### src/rtl/adler32_pkg.sv
// Shared constants for the streaming Adler-32 engine.
package adler32_pkg;

  localparam int DATA_WD   = 32;
  localparam int NUM_WD    = 2;
  localparam int NUM_BYTES = DATA_WD / 8;
  localparam int SUM_WD    = 19;

  localparam logic [15:0] ADLER_MOD = 16'd65521;
  localparam logic [15:0] A_INIT    = 16'd1;
  localparam logic [15:0] B_INIT    = 16'd0;

endpackage

### src/rtl/adler32_mod_reduce.sv
// Combinational modulo-65521 reduction of a 19-bit sum.
// Input must be below 8*65521; uses compare/subtract of 4M, 2M, then M.
module adler32_mod_reduce
  import adler32_pkg::*;
(
  input  logic [18:0] sum_i,
  output logic [15:0] res_o
);

  localparam logic [18:0] MOD_X4 = 19'd262084;
  localparam logic [18:0] MOD_X2 = 19'd131042;
  localparam logic [18:0] MOD_X1 = 19'd65521;

  logic [18:0] s4_s;
  logic [18:0] s2_s;

  // Subtract chain; the last step is done in 16 bits since the result is known to fit.
  always_comb begin
    s4_s  = sum_i;
    s2_s  = sum_i;
    res_o = 16'd0;
    if (sum_i >= MOD_X4) begin
      s4_s = sum_i - MOD_X4;
    end else begin
      s4_s = sum_i;
    end
    if (s4_s >= MOD_X2) begin
      s2_s = s4_s - MOD_X2;
    end else begin
      s2_s = s4_s;
    end
    if (s2_s >= MOD_X1) begin
      res_o = s2_s[15:0] - ADLER_MOD;
    end else begin
      res_o = s2_s[15:0];
    end
  end

endmodule

### src/rtl/adler32.sv
// Streaming Adler-32 checksum, up to 4 bytes per clock, one word per cycle.
// Optional macro ADLER32_OUT_REG_EN adds one more output register stage.
module adler32
  import adler32_pkg::*;
(
  input  logic                 clk,
  input  logic                 rstn,
  input  logic                 start_i,
  input  logic                 val_i,
  input  logic [DATA_WD-1:0]   dat_i,
  input  logic [NUM_WD-1:0]    num_i,
  input  logic                 lst_i,
  output logic                 done_o,
  output logic                 val_o,
  output logic [DATA_WD-1:0]   dat_o
);

  logic [15:0]        a_q, a_d, b_q, b_d;
  logic [DATA_WD-1:0] dat_q, dat_d;
  logic               val_q, val_d, done_q, done_d;

  logic [15:0]        base_a_s, base_b_s;
  logic [3:0]         lane_en_s;
  logic [18:0]        nxa_s;
  logic [2:0]         n_s;
  logic [2:0]         weight_s [NUM_BYTES];
  logic [7:0]         byte_s   [NUM_BYTES];
  logic [18:0]        sum_a_s, sum_b_s;
  logic [15:0]        a_red_s, b_red_s;

  // Raw sums for one word; start restarts from the initial values in the same cycle.
  always_comb begin
    base_a_s  = start_i ? A_INIT : a_q;
    base_b_s  = start_i ? B_INIT : b_q;
    n_s       = {1'b0, num_i} + 3'd1;
    lane_en_s = 4'b0001;
    nxa_s     = {3'b000, base_a_s};
    case (num_i)
      2'd0: begin
        lane_en_s = 4'b0001;
        nxa_s     = {3'b000, base_a_s};
      end
      2'd1: begin
        lane_en_s = 4'b0011;
        nxa_s     = {2'b00, base_a_s, 1'b0};
      end
      2'd2: begin
        lane_en_s = 4'b0111;
        nxa_s     = {3'b000, base_a_s} + {2'b00, base_a_s, 1'b0};
      end
      2'd3: begin
        lane_en_s = 4'b1111;
        nxa_s     = {1'b0, base_a_s, 2'b00};
      end
      default: begin
        lane_en_s = 4'b0001;
        nxa_s     = {3'b000, base_a_s};
      end
    endcase
    sum_a_s = {3'b000, base_a_s};
    sum_b_s = {3'b000, base_b_s} + nxa_s;
    for (int k = 0; k < NUM_BYTES; k++) begin
      // Lane k is the k-th byte of the stream, MSB lane first; it weighs (n-k) in B.
      if (lane_en_s[k]) begin
        byte_s[k]   = dat_i[8*(NUM_BYTES-1-k) +: 8];
        weight_s[k] = n_s - 3'(k);
      end else begin
        byte_s[k]   = 8'd0;
        weight_s[k] = 3'd0;
      end
      sum_a_s = sum_a_s + {11'd0, byte_s[k]};
      sum_b_s = sum_b_s + (19'(byte_s[k]) * 19'(weight_s[k]));
    end
  end

  adler32_mod_reduce u_red_a (
    .sum_i (sum_a_s),
    .res_o (a_red_s)
  );

  adler32_mod_reduce u_red_b (
    .sum_i (sum_b_s),
    .res_o (b_red_s)
  );

  // Next-state: absorb a valid word, else honour a bare start, else hold.
  always_comb begin
    a_d    = a_q;
    b_d    = b_q;
    dat_d  = dat_q;
    val_d  = 1'b0;
    done_d = 1'b0;
    if (val_i) begin
      a_d    = a_red_s;
      b_d    = b_red_s;
      dat_d  = {b_red_s, a_red_s};
      val_d  = 1'b1;
      done_d = lst_i;
    end else if (start_i) begin
      a_d = A_INIT;
      b_d = B_INIT;
    end else begin
      a_d = a_q;
      b_d = b_q;
    end
  end

  // Checksum state and first output stage.
  always_ff @(posedge clk or negedge rstn) begin
    if (!rstn) begin
      a_q    <= A_INIT;
      b_q    <= B_INIT;
      dat_q  <= {B_INIT, A_INIT};
      val_q  <= 1'b0;
      done_q <= 1'b0;
    end else begin
      a_q    <= a_d;
      b_q    <= b_d;
      dat_q  <= dat_d;
      val_q  <= val_d;
      done_q <= done_d;
    end
  end

`ifdef ADLER32_OUT_REG_EN
  logic [DATA_WD-1:0] dat2_q;
  logic               val2_q, done2_q;

  // Extra output stage: one more cycle of latency, same throughput.
  always_ff @(posedge clk or negedge rstn) begin
    if (!rstn) begin
      dat2_q  <= {B_INIT, A_INIT};
      val2_q  <= 1'b0;
      done2_q <= 1'b0;
    end else begin
      dat2_q  <= dat_q;
      val2_q  <= val_q;
      done2_q <= done_q;
    end
  end

  assign dat_o  = dat2_q;
  assign val_o  = val2_q;
  assign done_o = done2_q;
`else
  assign dat_o  = dat_q;
  assign val_o  = val_q;
  assign done_o = done_q;
`endif

endmodule

### config.mk
export PLATFORM = ihp-sg13g2
export DESIGN_NAME = adler32
export DESIGN_NICKNAME = d
export VERILOG_FILES = /design/src/rtl/adler32_pkg.sv /design/src/rtl/adler32_mod_reduce.sv /design/src/rtl/adler32.sv
export SDC_FILE = /design/constraint.sdc
export NUM_CORES = 1
export LEC_CHECK = 0
export BUFFER_PORTS_ARGS = -buffer_cell sg13g2_buf_2
export CAP_MARGIN = 20
export CELL_PAD_IN_SITES_DETAIL_PLACEMENT = 1
export CELL_PAD_IN_SITES_GLOBAL_PLACEMENT = 2
export CORE_ASPECT_RATIO = 1.25
export CORE_MARGIN = 30
export CORE_UTILIZATION = 43
export CTS_BUF_LIST = sg13g2_buf_4
export CTS_CLUSTER_DIAMETER = 120
export DETAILED_ROUTE_END_ITERATION = 8
export GPL_ROUTABILITY_DRIVEN = 0
export HOLD_SLACK_MARGIN = 0.06
export PLACE_DENSITY_LB_ADDON = 0.1
export SYNTH_ARGS = -nofsm -noshare
export SYNTH_HDL_FRONTEND = slang
export SYNTH_HIERARCHICAL = 1
export SYNTH_SLANG_ARGS = --single-unit
### constraint.sdc
create_clock -name clk -period 11.6 [get_ports clk]
set_input_delay 3.48 -clock clk [delete_from_list [all_inputs] [get_ports clk]]
set_output_delay 3.48 -clock clk [all_outputs]
set_load 0.02 [all_outputs]
Yosys cells after proc, flatten, opt, wreduce, memory -nomap -nowiden

Index checks and enable logic that the tools add are counted.

Word-level logic and storage cells: 61
Input port bits: 39
Register bits after elaboration: 66

$add $sub $neg: 20
Multipliers: 4
Reduce and logical (&&, ||, !) cells: 1
Muxes and demuxes: 22
Eq/ne operators: 3
Magnitude comparators: 6

Operators by type and width:

| cell                                                                     | number |
|---|---|
| 16-bit two-way mux                                                       | 6 |
| 19-bit by 11-bit adder with 19-bit output                                | 4 |
| 19-bit two-way mux                                                       | 4 |
| 19-bit case mux with 4 select lines                                      | 1 |
| 8-bit by 3-bit multiplier with 11-bit output                             | 4 |
| 19-bit by 16-bit >= comparator with 1-bit output (second input constant) | 2 |
| 19-bit by 17-bit >= comparator with 1-bit output (second input constant) | 2 |
| 19-bit by 18-bit >= comparator with 1-bit output (second input constant) | 2 |
| 19-bit by 17-bit subtractor with 19-bit output (second input constant)   | 2 |
| 19-bit by 18-bit subtractor with 19-bit output (second input constant)   | 2 |
| 8-bit two-way mux                                                        | 4 |
| 16-bit subtractor (second input constant)                                | 2 |
| 16-bit by 19-bit adder with 19-bit output                                | 1 |
| 18-bit by 8-bit adder with 19-bit output                                 | 1 |
| 19-bit by 8-bit adder with 19-bit output                                 | 1 |
| 16-bit by 17-bit adder with 18-bit output                                | 1 |
| 17-bit by 8-bit adder with 18-bit output                                 | 1 |
| 16-bit by 8-bit adder with 17-bit output                                 | 1 |
| 4-bit case mux with 4 select lines                                       | 1 |
| 3-bit two-way mux                                                        | 4 |
| 3-bit by 2-bit subtractor with 3-bit output (second input constant)      | 2 |
| 2-bit equality test (second input constant)                              | 2 |
| 2-bit by 1-bit adder with 3-bit output (second input constant)           | 1 |
| 3-bit by 1-bit subtractor with 3-bit output (second input constant)      | 1 |
| other kinds (3)                                                          | 4 |

Logic depth before layout (Yosys ltp)

Gate-level depths: netlist of the first run.

Depth after elaboration: 15
Mapped depth: 42
Depth with buffers taken out: 30

Modules after synthesis

Netlist of the first run, hierarchy kept.

By module, submodules not included:

| module             | area each (um2) | times used | cells each | seq. area each (um2) |
|---|---|---|---|---|
| adler32            | 19,310.7        | 1          | 1,641      | 3,233.3 |
| adler32_mod_reduce | 2,503.6         | 2          | 242        | 0.0 |

Least setup slack after synthesis of the first run

Ideal clock, no wire load.

Path type: input to register
Start: input port num_i[1]
End: register b_q[6]
Buffers on the path: 7
Setup time: 117 ps
Setup slack: 3,292 ps
Cell stages on the path: 37
Data arrival time: 8,192 ps
Required time: 11,483 ps
Cells stage by stage: buf_8 -> buf_16 -> and2_1 -> buf_2 -> and2_1 -> and3_1 -> buf_2 -> xnor2_1 -> xnor2_1 -> xnor2_1 -> xnor2_1 -> buf_4 -> a221oi_1 -> or3_1 -> buf_1 -> and3_1 -> buf_2 -> o21ai_1 -> a221oi_1 -> a21oi_2 -> o21ai_1 -> a21oi_1 -> o21ai_1 -> and4_1 -> xnor2_1 -> nand4_1 -> nor4_2 -> mux2_2 -> a221oi_1 -> nand3_1 -> a221oi_1 -> nand4_1 -> a221oi_1 -> xor2_1 -> and2_1 -> a22oi_1 -> inv_1

Longest elaborated chain between the ends: 14
Elaborated cells on any way between the ends: 36
Those cells by class: 12 x add/sub; 4 x mul; 3 x order compare; 3 x eq/ne; 13 x mux; 1 x reduce/logical

RTL lines:

| what                                                                                                                      | line                                               | RTL |
|---|---|---|
| from (decl)                                                                                                               | adler32.sv:11                                      | `input logic [NUM_WD-1:0] num_i,` |
| 2-bit by 1-bit adder with 3-bit output, or another cell as far along                                                      | adler32.sv:35                                      | `n_s = {1'b0, num_i} + 3'd1;` |
| 3-bit two-way mux, or another cell as far along                                                                           | adler32.sv:64                                      | `if (lane_en_s[k]) begin` |
| 8-bit by 3-bit multiplier with 11-bit output, or another cell as far along                                                | adler32.sv:72                                      | `sum_b_s = sum_b_s + (19'(byte_s[k]) * 19'(weight_s[k]));` |
| 19-bit by 11-bit adder with 19-bit output / 8-bit by 3-bit multiplier with 11-bit output (equally long branches)          | adler32.sv:72                                      |  |
| 19-bit by 11-bit adder with 19-bit output (2 in a row)                                                                    | adler32.sv:72                                      |  |
| 19-bit by 11-bit adder with 19-bit output (*)                                                                             | adler32.sv:72                                      |  |
| named net sum_b_s[9]                                                                                                      | adler32.sv:28                                      | `logic [18:0] sum_a_s, sum_b_s;` |
| 19-bit by 18-bit subtractor with 19-bit output / 19-bit by 18-bit >= comparator with 1-bit output (equally long branches) | adler32_mod_reduce.sv:23, adler32_mod_reduce.sv:22 |  |
| 19-bit two-way mux (*)                                                                                                    | adler32_mod_reduce.sv:22                           | `if (sum_i >= MOD_X4) begin` |
| 19-bit by 17-bit subtractor with 19-bit output / 19-bit by 17-bit >= comparator with 1-bit output (equally long branches) | adler32_mod_reduce.sv:28, adler32_mod_reduce.sv:27 |  |
| 19-bit two-way mux (*)                                                                                                    | adler32_mod_reduce.sv:27                           | `if (s4_s >= MOD_X2) begin` |
| 19-bit by 16-bit >= comparator with 1-bit output / 16-bit subtractor (equally long branches)                              | adler32_mod_reduce.sv:32, adler32_mod_reduce.sv:33 |  |
| 16-bit two-way mux (*)                                                                                                    | adler32_mod_reduce.sv:32                           | `if (s2_s >= MOD_X1) begin` |
| named net b_red_s[6]                                                                                                      | adler32.sv:29                                      | `logic [15:0] a_red_s, b_red_s;` |
| 16-bit two-way mux (*)                                                                                                    | adler32.sv:93                                      | `if (val_i) begin` |
| named net b_d[6]                                                                                                          | adler32.sv:18                                      | `logic [15:0] a_q, a_d, b_q, b_d;` |
| to (signal assigned)                                                                                                      | adler32.sv:112                                     | `b_q <= B_INIT;` |
| to (signal assigned)                                                                                                      | adler32.sv:118                                     | `b_q <= b_d;` |
| to (decl)                                                                                                                 | adler32.sv:18                                      |  |

The timed path passes the listed nets; every way through them passes the cells marked *. The select of a mux whose other input is x is not followed.
A chain may end at the register's enable or synchronous reset.

Final worst setup path of the first run

Start: input port num_i[0]
End: register b_q[12]

Same word-level chain as after synthesis.

==> results of run 1 <==
## Yosys cell counts (all sizes together)
master	instances
xor2	49
a221oi	61
or2	44
mux2	54
nor2	144
tielo	1
buf	232
nand2b	56
nor3	48
or4	18
nand3	98
dfrbpq	66
nor4	20
a21o	60
nand2	207
xnor2	166
and3	33
and4	24
inv	106
o21ai	205
or3	21
a21oi	140
nor2b	52
a22oi	63
nand3b	17
and2	78
nand4	59
mux4	3
## kinds of logic (layout without fill, tap and decap cells)
| logic type | Yosys count | in the layout | share of synthesized area |
|---|---|---|---|
| AND/OR/NAND/NOR | 919 | 919 | 0.3488 |
| AO/OA/AOI/OAI | 529 | 529 | 0.2272 |
| buffers and inverters | 338 | 321 | 0.1169 |
| XOR/XNOR | 215 | 215 | 0.1283 |
| flip-flops | 66 | 66 | 0.1330 |
| multiplexers | 57 | 57 | 0.04544 |
| other | 1 | 9 | 0.0002984 |
## power groups by stage
stage | Clock [W] | Sequential [W] | Combinational, W
2_1_floorplan | 0 | 0.000477 | 0.00134
3_3_place_gp | 0 | 0.000496 | 0.00168
3_5_place_dp | 0 | 0.000496 | 0.00172
4_1_cts | 0.000129 | 0.000493 | 0.00173
5_1_grt | 0.000140 | 0.000500 | 0.00193
6_report | 0.000127 | 0.000490 | 0.00173
## area by class of cell
type | instances | area, um^2 | area share
sequential | 66 | 3233 | 0.1352
tie | 9 | 65.32 | 0.002732
multi-input combinational | 1720 | 18240 | 0.7627
inverter | 106 | 587.9 | 0.02458
timing repair buffer | 184 | 1466 | 0.06131
clock inverter | 14 | 76.20 | 0.003187
clock buffer | 17 | 246.8 | 0.01032
## path summary, 6_finish.rpt
kind                       slack (ns)  depth (start not counted)         to
setup reg to reg                 5.15                         30    b_q[12]
max in group asynchronous        7.35                          4   dat_o[8]
setup / recovery                 1.55                         35    b_q[12]
hold / removal                   0.30                          2   dat_o[2]
min in group asynchronous        3.39                          1  dat_o[21]
hold reg to reg                  0.30                          2   dat_o[2]
## state kept, by name, indices dropped and copies added, names as in the netlist
register	count
a_q	16
done_o	1
dat_o	32
val_o	1
b_q	16
## per-stage QoR
stage	hold slack, ns	power (W)	cell area (um^2)	setup slack (ns)
3_3_place_gp	0.2798	0.002179	23590	1.807
3_5_place_dp	0.2842	0.002212	23590	1.358
2_1_floorplan	0.2853	0.001818	24380	3.292
4_1_cts	0.3048	0.002346	23910	1.634
6_report	0.2999	0.002348	23910	1.555
5_1_grt	0.3305	0.002566	23910	0.9062
## placed cells by master, fill, tap and decap left out, types with 6 or more instances in the layout
cell      netlist  layout
nand2_1       204     204
nor2b_1        51      51
nor2_1        138     138
tielo           1       9
and2_1         78      78
mux2_2          6       6
nand3b_1       17      17
and3_1         33      33
nor4_1         13      13
buf_4          12      17
dfrbpq_1       66      66
xor2_1         49      49
o21ai_1       205     205
a22oi_1        63      63
or3_1          18      18
nand3_1        98      98
a221oi_1       61      61
nor2_2          6       6
a21oi_1       128     128
nand4_1        59      59
and4_1         22      22
or4_1          16      16
a21oi_2        12      12
buf_2          42      72
a21o_1         60      60
mux2_1         48      48
buf_1         157     112
or2_1          41      41
xnor2_1       166     166
inv_1         102     116
nor3_1         45      45
nand2b_1       56      56
nor4_2          7       7
## critical path: cells and delay by family
| family | cells | cell delay, ns |
|---|---|---|
| AOI/OAI and AO/OA | 12 | 2.61 |
| buffers and inverters | 9 | 1.36 |
| xor gates and xnor gates | 5 | 1.06 |
| and+or+nand+nor | 9 | 1.70 |
## routing by layer
metal   up-vias  share of wire
Metal4        0          0.047
Metal2     7130           0.57
Metal3      417           0.39
Metal5        -              0
Metal1     7363              -
==> results.json, run 1 <==
{
  "num_rows": 70,
  "diodes": 0,
  "p_leak_nw": 1875,
  "io_pins": 73,
  "final_util": 0.4260,
  "cts_setup_buffers": 0,
  "fin_crit_sh": 0.8660,
  "drt_pass1_iterations": 5,
  "hold_path.class": "flop to flop",
  "htree_levels": 4,
  "crit_top_cell": "buf_1",
  "fanout_violations": 1,
  "cp_max_fo": 8,
  "fill_cells": 4414,
  "r2r_start": "a_q[3]",
  "die_h_um": 325.9,
  "cts_tree": "done",
  "tap_cells": 0,
  "p_seq_frac": 0.209,
  "grtUsagemetal4": 0.004937,
  "ir_drop_mv": 4.785,
  "failed_checks": "fanout limit",
  "grt_max_degree": 17,
  "synth_top_cell_by_area": "dfrbpq_1",
  "synthCells": 2125,
  "drt-metal2-wl_mm": 38.29,
  "yosysWarnings": 5,
  "clk_pin_slew_ns": 0.05,
  "portBuffers": 72,
  "core_area_um2": 56140,
  "worstHoldStart": "dat_o[2]",
  "area_growth_pct": -1.679,
  "netlist_top_cells_area": "dfrbpq_1 (13%), xnor2_1 (9.9%), o21ai_1 (7.6%), nand2_1 (6.1%), a21oi_1 (4.8%)",
  "wirelength_mm": 67.69,
  "fmax_ghz": 0.09955,
  "synth_top_area_share": 0.1330,
  "clock_skew_ns": 0.01337,
  "gr-total-overflow": 0,
  "cts_buffers": 17,
  "pwr-share-clk": 0.054,
  "drive_above_1_share": 0.06664,
  "drt-wirelength-per-cell_um": 31.99,
  "wl_metal3_mm": 26.23,
  "layoutNonFillerInstCount": 2116,
  "drt.antenna.violating_nets": 0,
  "clk_path_buf_depth": 2,
  "yosysUniqueCellTypes": 45,
  "rsz0062_at_grt": "false",
  "grt_pass1_wl_mm": 103.7,
  "use_metal2": 0.2664,
  "num_vias": 14910,
  "syn_area_per_cell_um2": 11.44,
  "startpoint_type": "input pin",
  "relSlewSlack": 0.7280,
  "status": "finished with violations",
  "synth-seq-area-share": 0.1330,
  "dp_cells": 2085,
  "synth_seq_cells": 66,
  "metal4_length_mm": 3.173,
  "critical-path-slowest-cell": "a221oi_1",
  "start_util": 0.4332,
  "worst_path_largest_cell_delay_ns": 0.48,
  "p_int_w": 0.001112,
  "dieWidth_um": 272.7,
  "synth_area_um2": 24320,
  "grtUsagemetal3": 0.1375,
  "ctsResizeCount": 0,
  "fp.dieArea_um2": 88880,
  "switching_share": 0.5258,
  "grt_use_total": 0.09900,
  "crit_start": "num_i[0]",
  "end_kind": "flop",
  "nets": 2143,
  "holdBufCountCts": 0,
  "slew_viol_final": 0,
  "drtIter0Drc": 967,
  "worstPathArrival_ns": 10.23,
  "final-hold-violation-count": 0,
  "worst_slew_pin_slew_ns": 0.6819,
  "finalCriticalPeriod_ns": 10.05,
  "grt_pass1_vias": 14779,
  "p_switching_w": 0.001235,
  "post-route-drc-count": 0,
  "vias_per_cell": 7.046,
  "cap_violations": 0,
  "antenna_found_initial": 0,
  "busiest_layer": "Metal2",
  "root_buffer": "buf_4",
  "tns_ns": 0,
  "setup_viol": 0,
  "p_per_area_nw_per_um2": 98.20,
  "dp_hpwl_mm": 56.89,
  "critical_path_class": "input pin to flop",
  "insertion_delay_ns": 0.30,
  "required_ns": 11.78,
  "cts_sinks": 66,
  "comb_power_share": 0.737
}
(Power assumes the default switching activity.)
==> inputs of run 2 (changes only) <==
ABC_CLOCK_PERIOD_IN_PS = 11170   (was unset)
CAP_MARGIN = unset   (was 20)
CORE_UTILIZATION = 40   (was 43)
clock period = 11.17 ns   (was 11.6 ns; I/O delays follow)
==> run 2 against run 1 <==
Net effect: the run still ends with fanout limit unresolved; largest cell class unchanged; worst hold slack worse by 0.0026 ns; wire length is 0.39% higher; via count is 1.5% lower; cell area is 0.12% higher; power is 4.0% higher; non-clock buffer count is 4 higher; first-iteration DRC count is 1.7% higher; register-to-register slack worse by 0.39 ns; critical endpoint is now b_q[13].
==> results.json, run 2 (synthesis results as in run 1) <==
{
  "area_growth_pct": -1.559,
  "die_h_um": 335.7,
  "dieWidth_um": 280.5,
  "num_rows": 72,
  "p_leak_nw": 2107,
  "drt-wirelength-per-cell_um": 32.06,
  "rsz0062_at_grt": "false",
  "diodes": 0,
  "hold_path.class": "flop to flop",
  "status": "finished with violations",
  "ctsResizeCount": 0,
  "crit_top_cell": "a221oi_1",
  "wirelength_mm": 67.96,
  "io_pins": 73,
  "cts_buffers": 17,
  "p_seq_frac": 0.208,
  "end_kind": "flop",
  "required_ns": 11.35,
  "num_vias": 14692,
  "nets": 2147,
  "drive_above_1_share": 0.06651,
  "insertion_delay_ns": 0.30,
  "critical-path-slowest-cell": "a221oi_1",
  "worstHoldStart": "dat_o[5]",
  "reg2reg_setup_slack_ns": 4.76,
  "cts_sinks": 66,
  "failed_checks": "fanout limit",
  "cap_violations": 0,
  "fin_crit_sh": 0.8852,
  "crit_family": "compound AO/OA/AOI/OAI gates",
  "p_per_area_nw_per_um2": 102.0,
  "startpoint_type": "input pin",
  "tns_ns": 0,
  "holdBufCountCts": 0,
  "r2r_end": "b_q[13]",
  "root_buffer": "buf_4",
  "finalCriticalPeriod_ns": 9.888,
  "r2r_start": "a_q[3]",
  "clock_skew_ns": 0.01065,
  "grt_pass1_vias": 14610,
  "post-route-drc-count": 0,
  "power.total_w": 0.002442,
  "core_area_um2": 59830,
  "cts_tree": "done",
  "htree_levels": 4,
  "setup_viol": 0,
  "comb_power_share": 0.738,
  "reg2reg_depth": 33,
  "p_int_w": 0.001155,
  "grt_use_total": 0.09332,
  "final_common_cell": "o21ai_1",
  "fp.dieArea_um2": 94170,
  "worst_slew_pin_slew_ns": 0.6809,
  "grt_pass1_wl_mm": 103.4,
  "drt_pass1_iterations": 5,
  "clk_path_buf_depth": 2,
  "cp_max_fo": 8,
  "final-hold-violation-count": 0,
  "drt.antenna.violating_nets": 0,
  "clk_pin_slew_ns": 0.05,
  "slew_viol_final": 0,
  "fanout_violations": 1,
  "cts_setup_buffers": 0,
  "fmax_ghz": 0.1011,
  "holdPathStages": 2,
  "ir_drop_mv": 2.528,
  "pwr-share-clk": 0.054,
  "p_switching_w": 0.001285,
  "largest_reg_flops": 32,
  "grt_max_degree": 17,
  "min_to": "dat_o[5]",
  "dp_hpwl_mm": 57.29,
  "switching_share": 0.5261,
  "tap_cells": 0,
  "antenna_found_initial": 0,
  "worst_path_largest_cell_delay_ns": 0.46,
  "cp.buffers_inverters": 7,
  "relSlewSlack": 0.7284,
  "worstPathArrival_ns": 10.07,
  "portBuffers": 72,
  "critical_path_class": "input pin to flop",
  "gr-total-overflow": 0,
  "start_util": 0.4065,
  "drtIter0Drc": 983,
  "timing.hold.ws_ns": 0.2974,
  "vias_per_cell": 6.930,
  "layout_common_cells": "o21ai_1 (205), nand2_1 (204), xnor2_1 (166)"
}
[run 2: how the worst max path moves through the flow]
stage	end	start	cells after the start
floorplan	b_q[6]	num_i[1]	37
global placement	b_q[13]	num_i[1]	34
detailed placement	b_q[13]	num_i[1]	34
CTS	b_q[13]	num_i[1]	34
global route	b_q[14]	num_i[1]	34
finish	b_q[13]	num_i[1]	34
[run 2: worst register-to-register path: cells and delay by family, from the launching register on]
family	cells	stage delay, ns
and+or+nand+nor	9	1.64
buffers and inverters	4	0.67
AOI/OAI and AO/OA	15	2.83
muxes	2	0.46
DFF	1	0.23
xor gates and xnor gates	3	0.45
[run 2: cell type report]
class                      count  area [um^2]
sequential                    66         3233
tie                            9        65.32
fill                        4686        35890
clock buffer                  17        246.8
clock inverter                14        76.20
inverter                     106        587.9
multi-input combinational   1720        18240
timing repair buffer         188         1495
[run 2: metal layers]
layer	GRT usage	wire, um	vias up
Metal1	-	-	7343
Metal2	0.2465	38390	7046
Metal3	0.1371	27850	303
Metal4	0.0004552	1718	0
Metal5	0	0	-
[run 2: power by group through the flow]
stage / Sequential [W] / Clock [W] / Combinational [W]
after floorplan: 0.000495 / 0 / 0.00139
after global placement: 0.000512 / 0 / 0.00176
after detailed placement: 0.000512 / 0 / 0.00179
after CTS: 0.000509 / 0.000134 / 0.00180
after global routing: 0.000517 / 0.000145 / 0.00200
final: 0.000508 / 0.000133 / 0.00180
[run 2: per-stage QoR]
| stage | setup WS, ns | util | std cells | cell area (um^2) |
|---|---|---|---|---|
| CTS | 1.405 | 0.4001 | 2120 | 23940 |
| detailed placement | 1.106 | 0.3947 | 2089 | 23620 |
| floorplan | 2.991 | - | 2133 | 24380 |
| global route | 0.6914 | 0.4001 | 2120 | 23940 |
| finish | 1.282 | 0.4001 | 2120 | 23940 |
| global placement | 1.330 | 0.3947 | 2089 | 23620 |
==> inputs of run 3 (changes only) <==
CTS_BUF_LIST = unset   (was sg13g2_buf_4)
SLEW_MARGIN = 20   (was unset)
==> run 3 against run 2 <==
Net effect: the run still ends with fanout limit unresolved; register-to-register slack worse by 0.07 ns; critical endpoint unchanged; critical path type unchanged; worst setup slack worse by 0.078 ns; non-clock buffer count unchanged; combinational power hardly changed; maximum frequency shrank 0.79%; sequential power about the same; clock skew down 0.0018 ns; cell area is 2.1% higher; wire length increased by 0.64%; power grew 7.9%; critical path depth unchanged.
==> results.json, run 3 (synthesis results as in run 1) <==
{
  "status": "finished with violations",
  "failed_checks": "fanout limit",
  "cap_violations": 0,
  "relSlewSlack": 0.7452,
  "cts_buffers": 17,
  "nets": 2147,
  "p_seq_frac": 0.193,
  "diodes": 0,
  "clock_skew_ns": 0.008828,
  "area_growth_pct": 0.5073,
  "drt_pass1_iterations": 4,
  "fmax_ghz": 0.1003,
  "clk_pin_slew_ns": 0.03,
  "worstPathArrival_ns": 10.15,
  "ir_drop_mv": 2.397,
  "drt.antenna.violating_nets": 0,
  "grt_use_total": 0.09401,
  "r2r_end": "b_q[13]",
  "critical_path_class": "input pin to flop",
  "metal4_length_mm": 2.034,
  "final-hold-violation-count": 0,
  "p_int_w": 0.001315,
  "tns_ns": 0,
  "hold_path.class": "flop to flop",
  "vias_per_cell": 6.959,
  "largest_reg_flops": 32,
  "start_util": 0.4065,
  "comb_power_share": 0.686,
  "wl_metal3_mm": 27.94,
  "grt_pass1_wl_mm": 104.1,
  "drt-metal2-wl_mm": 38.40,
  "grt_pass1_vias": 14662,
  "worst_slew_pin_slew_ns": 0.6390,
  "fanout_violations": 1,
  "final_common_cell": "o21ai_1",
  "tap_cells": 0,
  "reg2reg_setup_slack_ns": 4.69,
  "layoutNonFillerInstCount": 2120,
  "crit_top_cell": "a221oi_1",
  "fp.dieArea_um2": 94170,
  "p_switching_w": 0.001318,
  "post-route-drc-count": 0,
  "root_buffer": "buf_8",
  "critical-path-slowest-cell": "a221oi_1",
  "cp_max_fo": 8,
  "r2r_start": "a_q[3]",
  "portBuffers": 72,
  "layout_common_cells": "o21ai_1 (205), nand2_1 (204), xnor2_1 (166)",
  "drive_above_1_share": 0.06651,
  "fin_crit_sh": 0.8922,
  "endpoint": "b_q[13]",
  "fill_cells": 4647,
  "drtIter0Drc": 908,
  "insertion_delay_ns": 0.30,
  "p_per_area_nw_per_um2": 107.8,
  "worst_path_largest_cell_delay_ns": 0.46,
  "rsz0062_at_grt": "false",
  "num_rows": 72,
  "core_area_um2": 59830,
  "gr-total-overflow": 0,
  "required_ns": 11.35,
  "pwr-share-clk": 0.121,
  "dp_hpwl_mm": 57.29,
  "dp_slack_ns": 1.106,
  "cts_setup_buffers": 0,
  "clk_path_buf_depth": 2,
  "cts_tree": "done",
  "dp_cells": 2089,
  "drt-wirelength-per-cell_um": 32.26,
  "fin_ws_ns": 1.204,
  "grt_max_degree": 17,
  "finalCriticalPeriod_ns": 9.966,
  "antenna_found_initial": 0,
  "slew_viol_final": 0,
  "reg2reg_depth": 33,
  "setup_viol": 0,
  "htree_levels": 4,
  "ctsResizeCount": 0,
  "holdBufCountCts": 0,
  "crit_start": "num_i[1]",
  "io_pins": 73,
  "switching_share": 0.5001,
  "end_kind": "flop",
  "wirelength_mm": 68.39,
  "startpoint_type": "input pin",
  "p_leak_nw": 2093,
  "dieWidth_um": 280.5,
  "num_vias": 14753,
  "cts_sinks": 66,
  "die_h_um": 335.7
}
[run 3: changes by cell type in the layout (fill, tap and decap cells not counted)]
cell / before / now
buf_4: 17 / 0
buf_8: 0 / 1
buf_16: 0 / 16
[run 3: through the flow]
| stage | utilization | total power (W) | cell area, um^2 | hold WS (ns) |
|---|---|---|---|---|
| finish | 0.4085 | 0.002635 | 24440 | 0.2921 |
| global route | 0.4085 | 0.002853 | 24440 | 0.3119 |
| CTS | 0.4085 | 0.002638 | 24440 | 0.2961 |
| detailed placement | 0.3947 | 0.002304 | 23620 | 0.2828 |
| global placement | 0.3947 | 0.002276 | 23620 | 0.2808 |
| floorplan | - | 0.001888 | 24380 | 0.2853 |
[run 3: per-layer routing]
| metal | track usage | part of all wire | vias to the layer above |
|---|---|---|---|
| Metal5 | 0 | 0.00025 | - |
| Metal4 | 0.001730 | 0.030 | 2 |
| Metal3 | 0.1379 | 0.41 | 330 |
| Metal2 | 0.2473 | 0.56 | 7073 |
| Metal1 | - | - | 7348 |
[run 3: worst max-delay path, delay by kind of cell]
family / cells / cell delay (ns)
AO/OA/AOI/OAI: 14 / 2.73
XOR/XNOR: 3 / 0.64
multiplexers: 1 / 0.25
buffers and inverters: 7 / 1.01
AND/OR/NAND/NOR: 9 / 2.17
[run 3: layout make-up]
cell class                 instances  area [um^2]  share of cell area
inverter                         106        587.9             0.02405
multi-input combinational       1720        18240              0.7461
tie                                9        65.32            0.002672
clock buffer                      17        749.3             0.03066
sequential                        66         3233              0.1323
timing repair buffer             188         1495             0.06116
clock inverter                    14        76.20            0.003118
[run 3: how the worst min path moves through the flow]
stage	start	endpoint	slack, ns	depth (start not counted)
final	dat_o[5]	dat_o[5]	0.29	2
after global routing	dat_o[13]	dat_o[13]	0.31	2
after CTS	dat_o[5]	dat_o[5]	0.30	2
after detailed placement	dat_o[6]	dat_o[6]	0.28	2
after global placement	dat_o[6]	dat_o[6]	0.28	2
after floorplan	b_q[4]	b_q[4]	0.29	2
[run 3: power by group through the flow]
stage                     sequential, W  clock [W]  combinational, W
final                          0.000509   0.000318           0.00181
after global routing           0.000519   0.000333           0.00200
after CTS                      0.000511   0.000322           0.00181
after floorplan                0.000495          0           0.00139
after detailed placement       0.000512          0           0.00179
after global placement         0.000512          0           0.00176
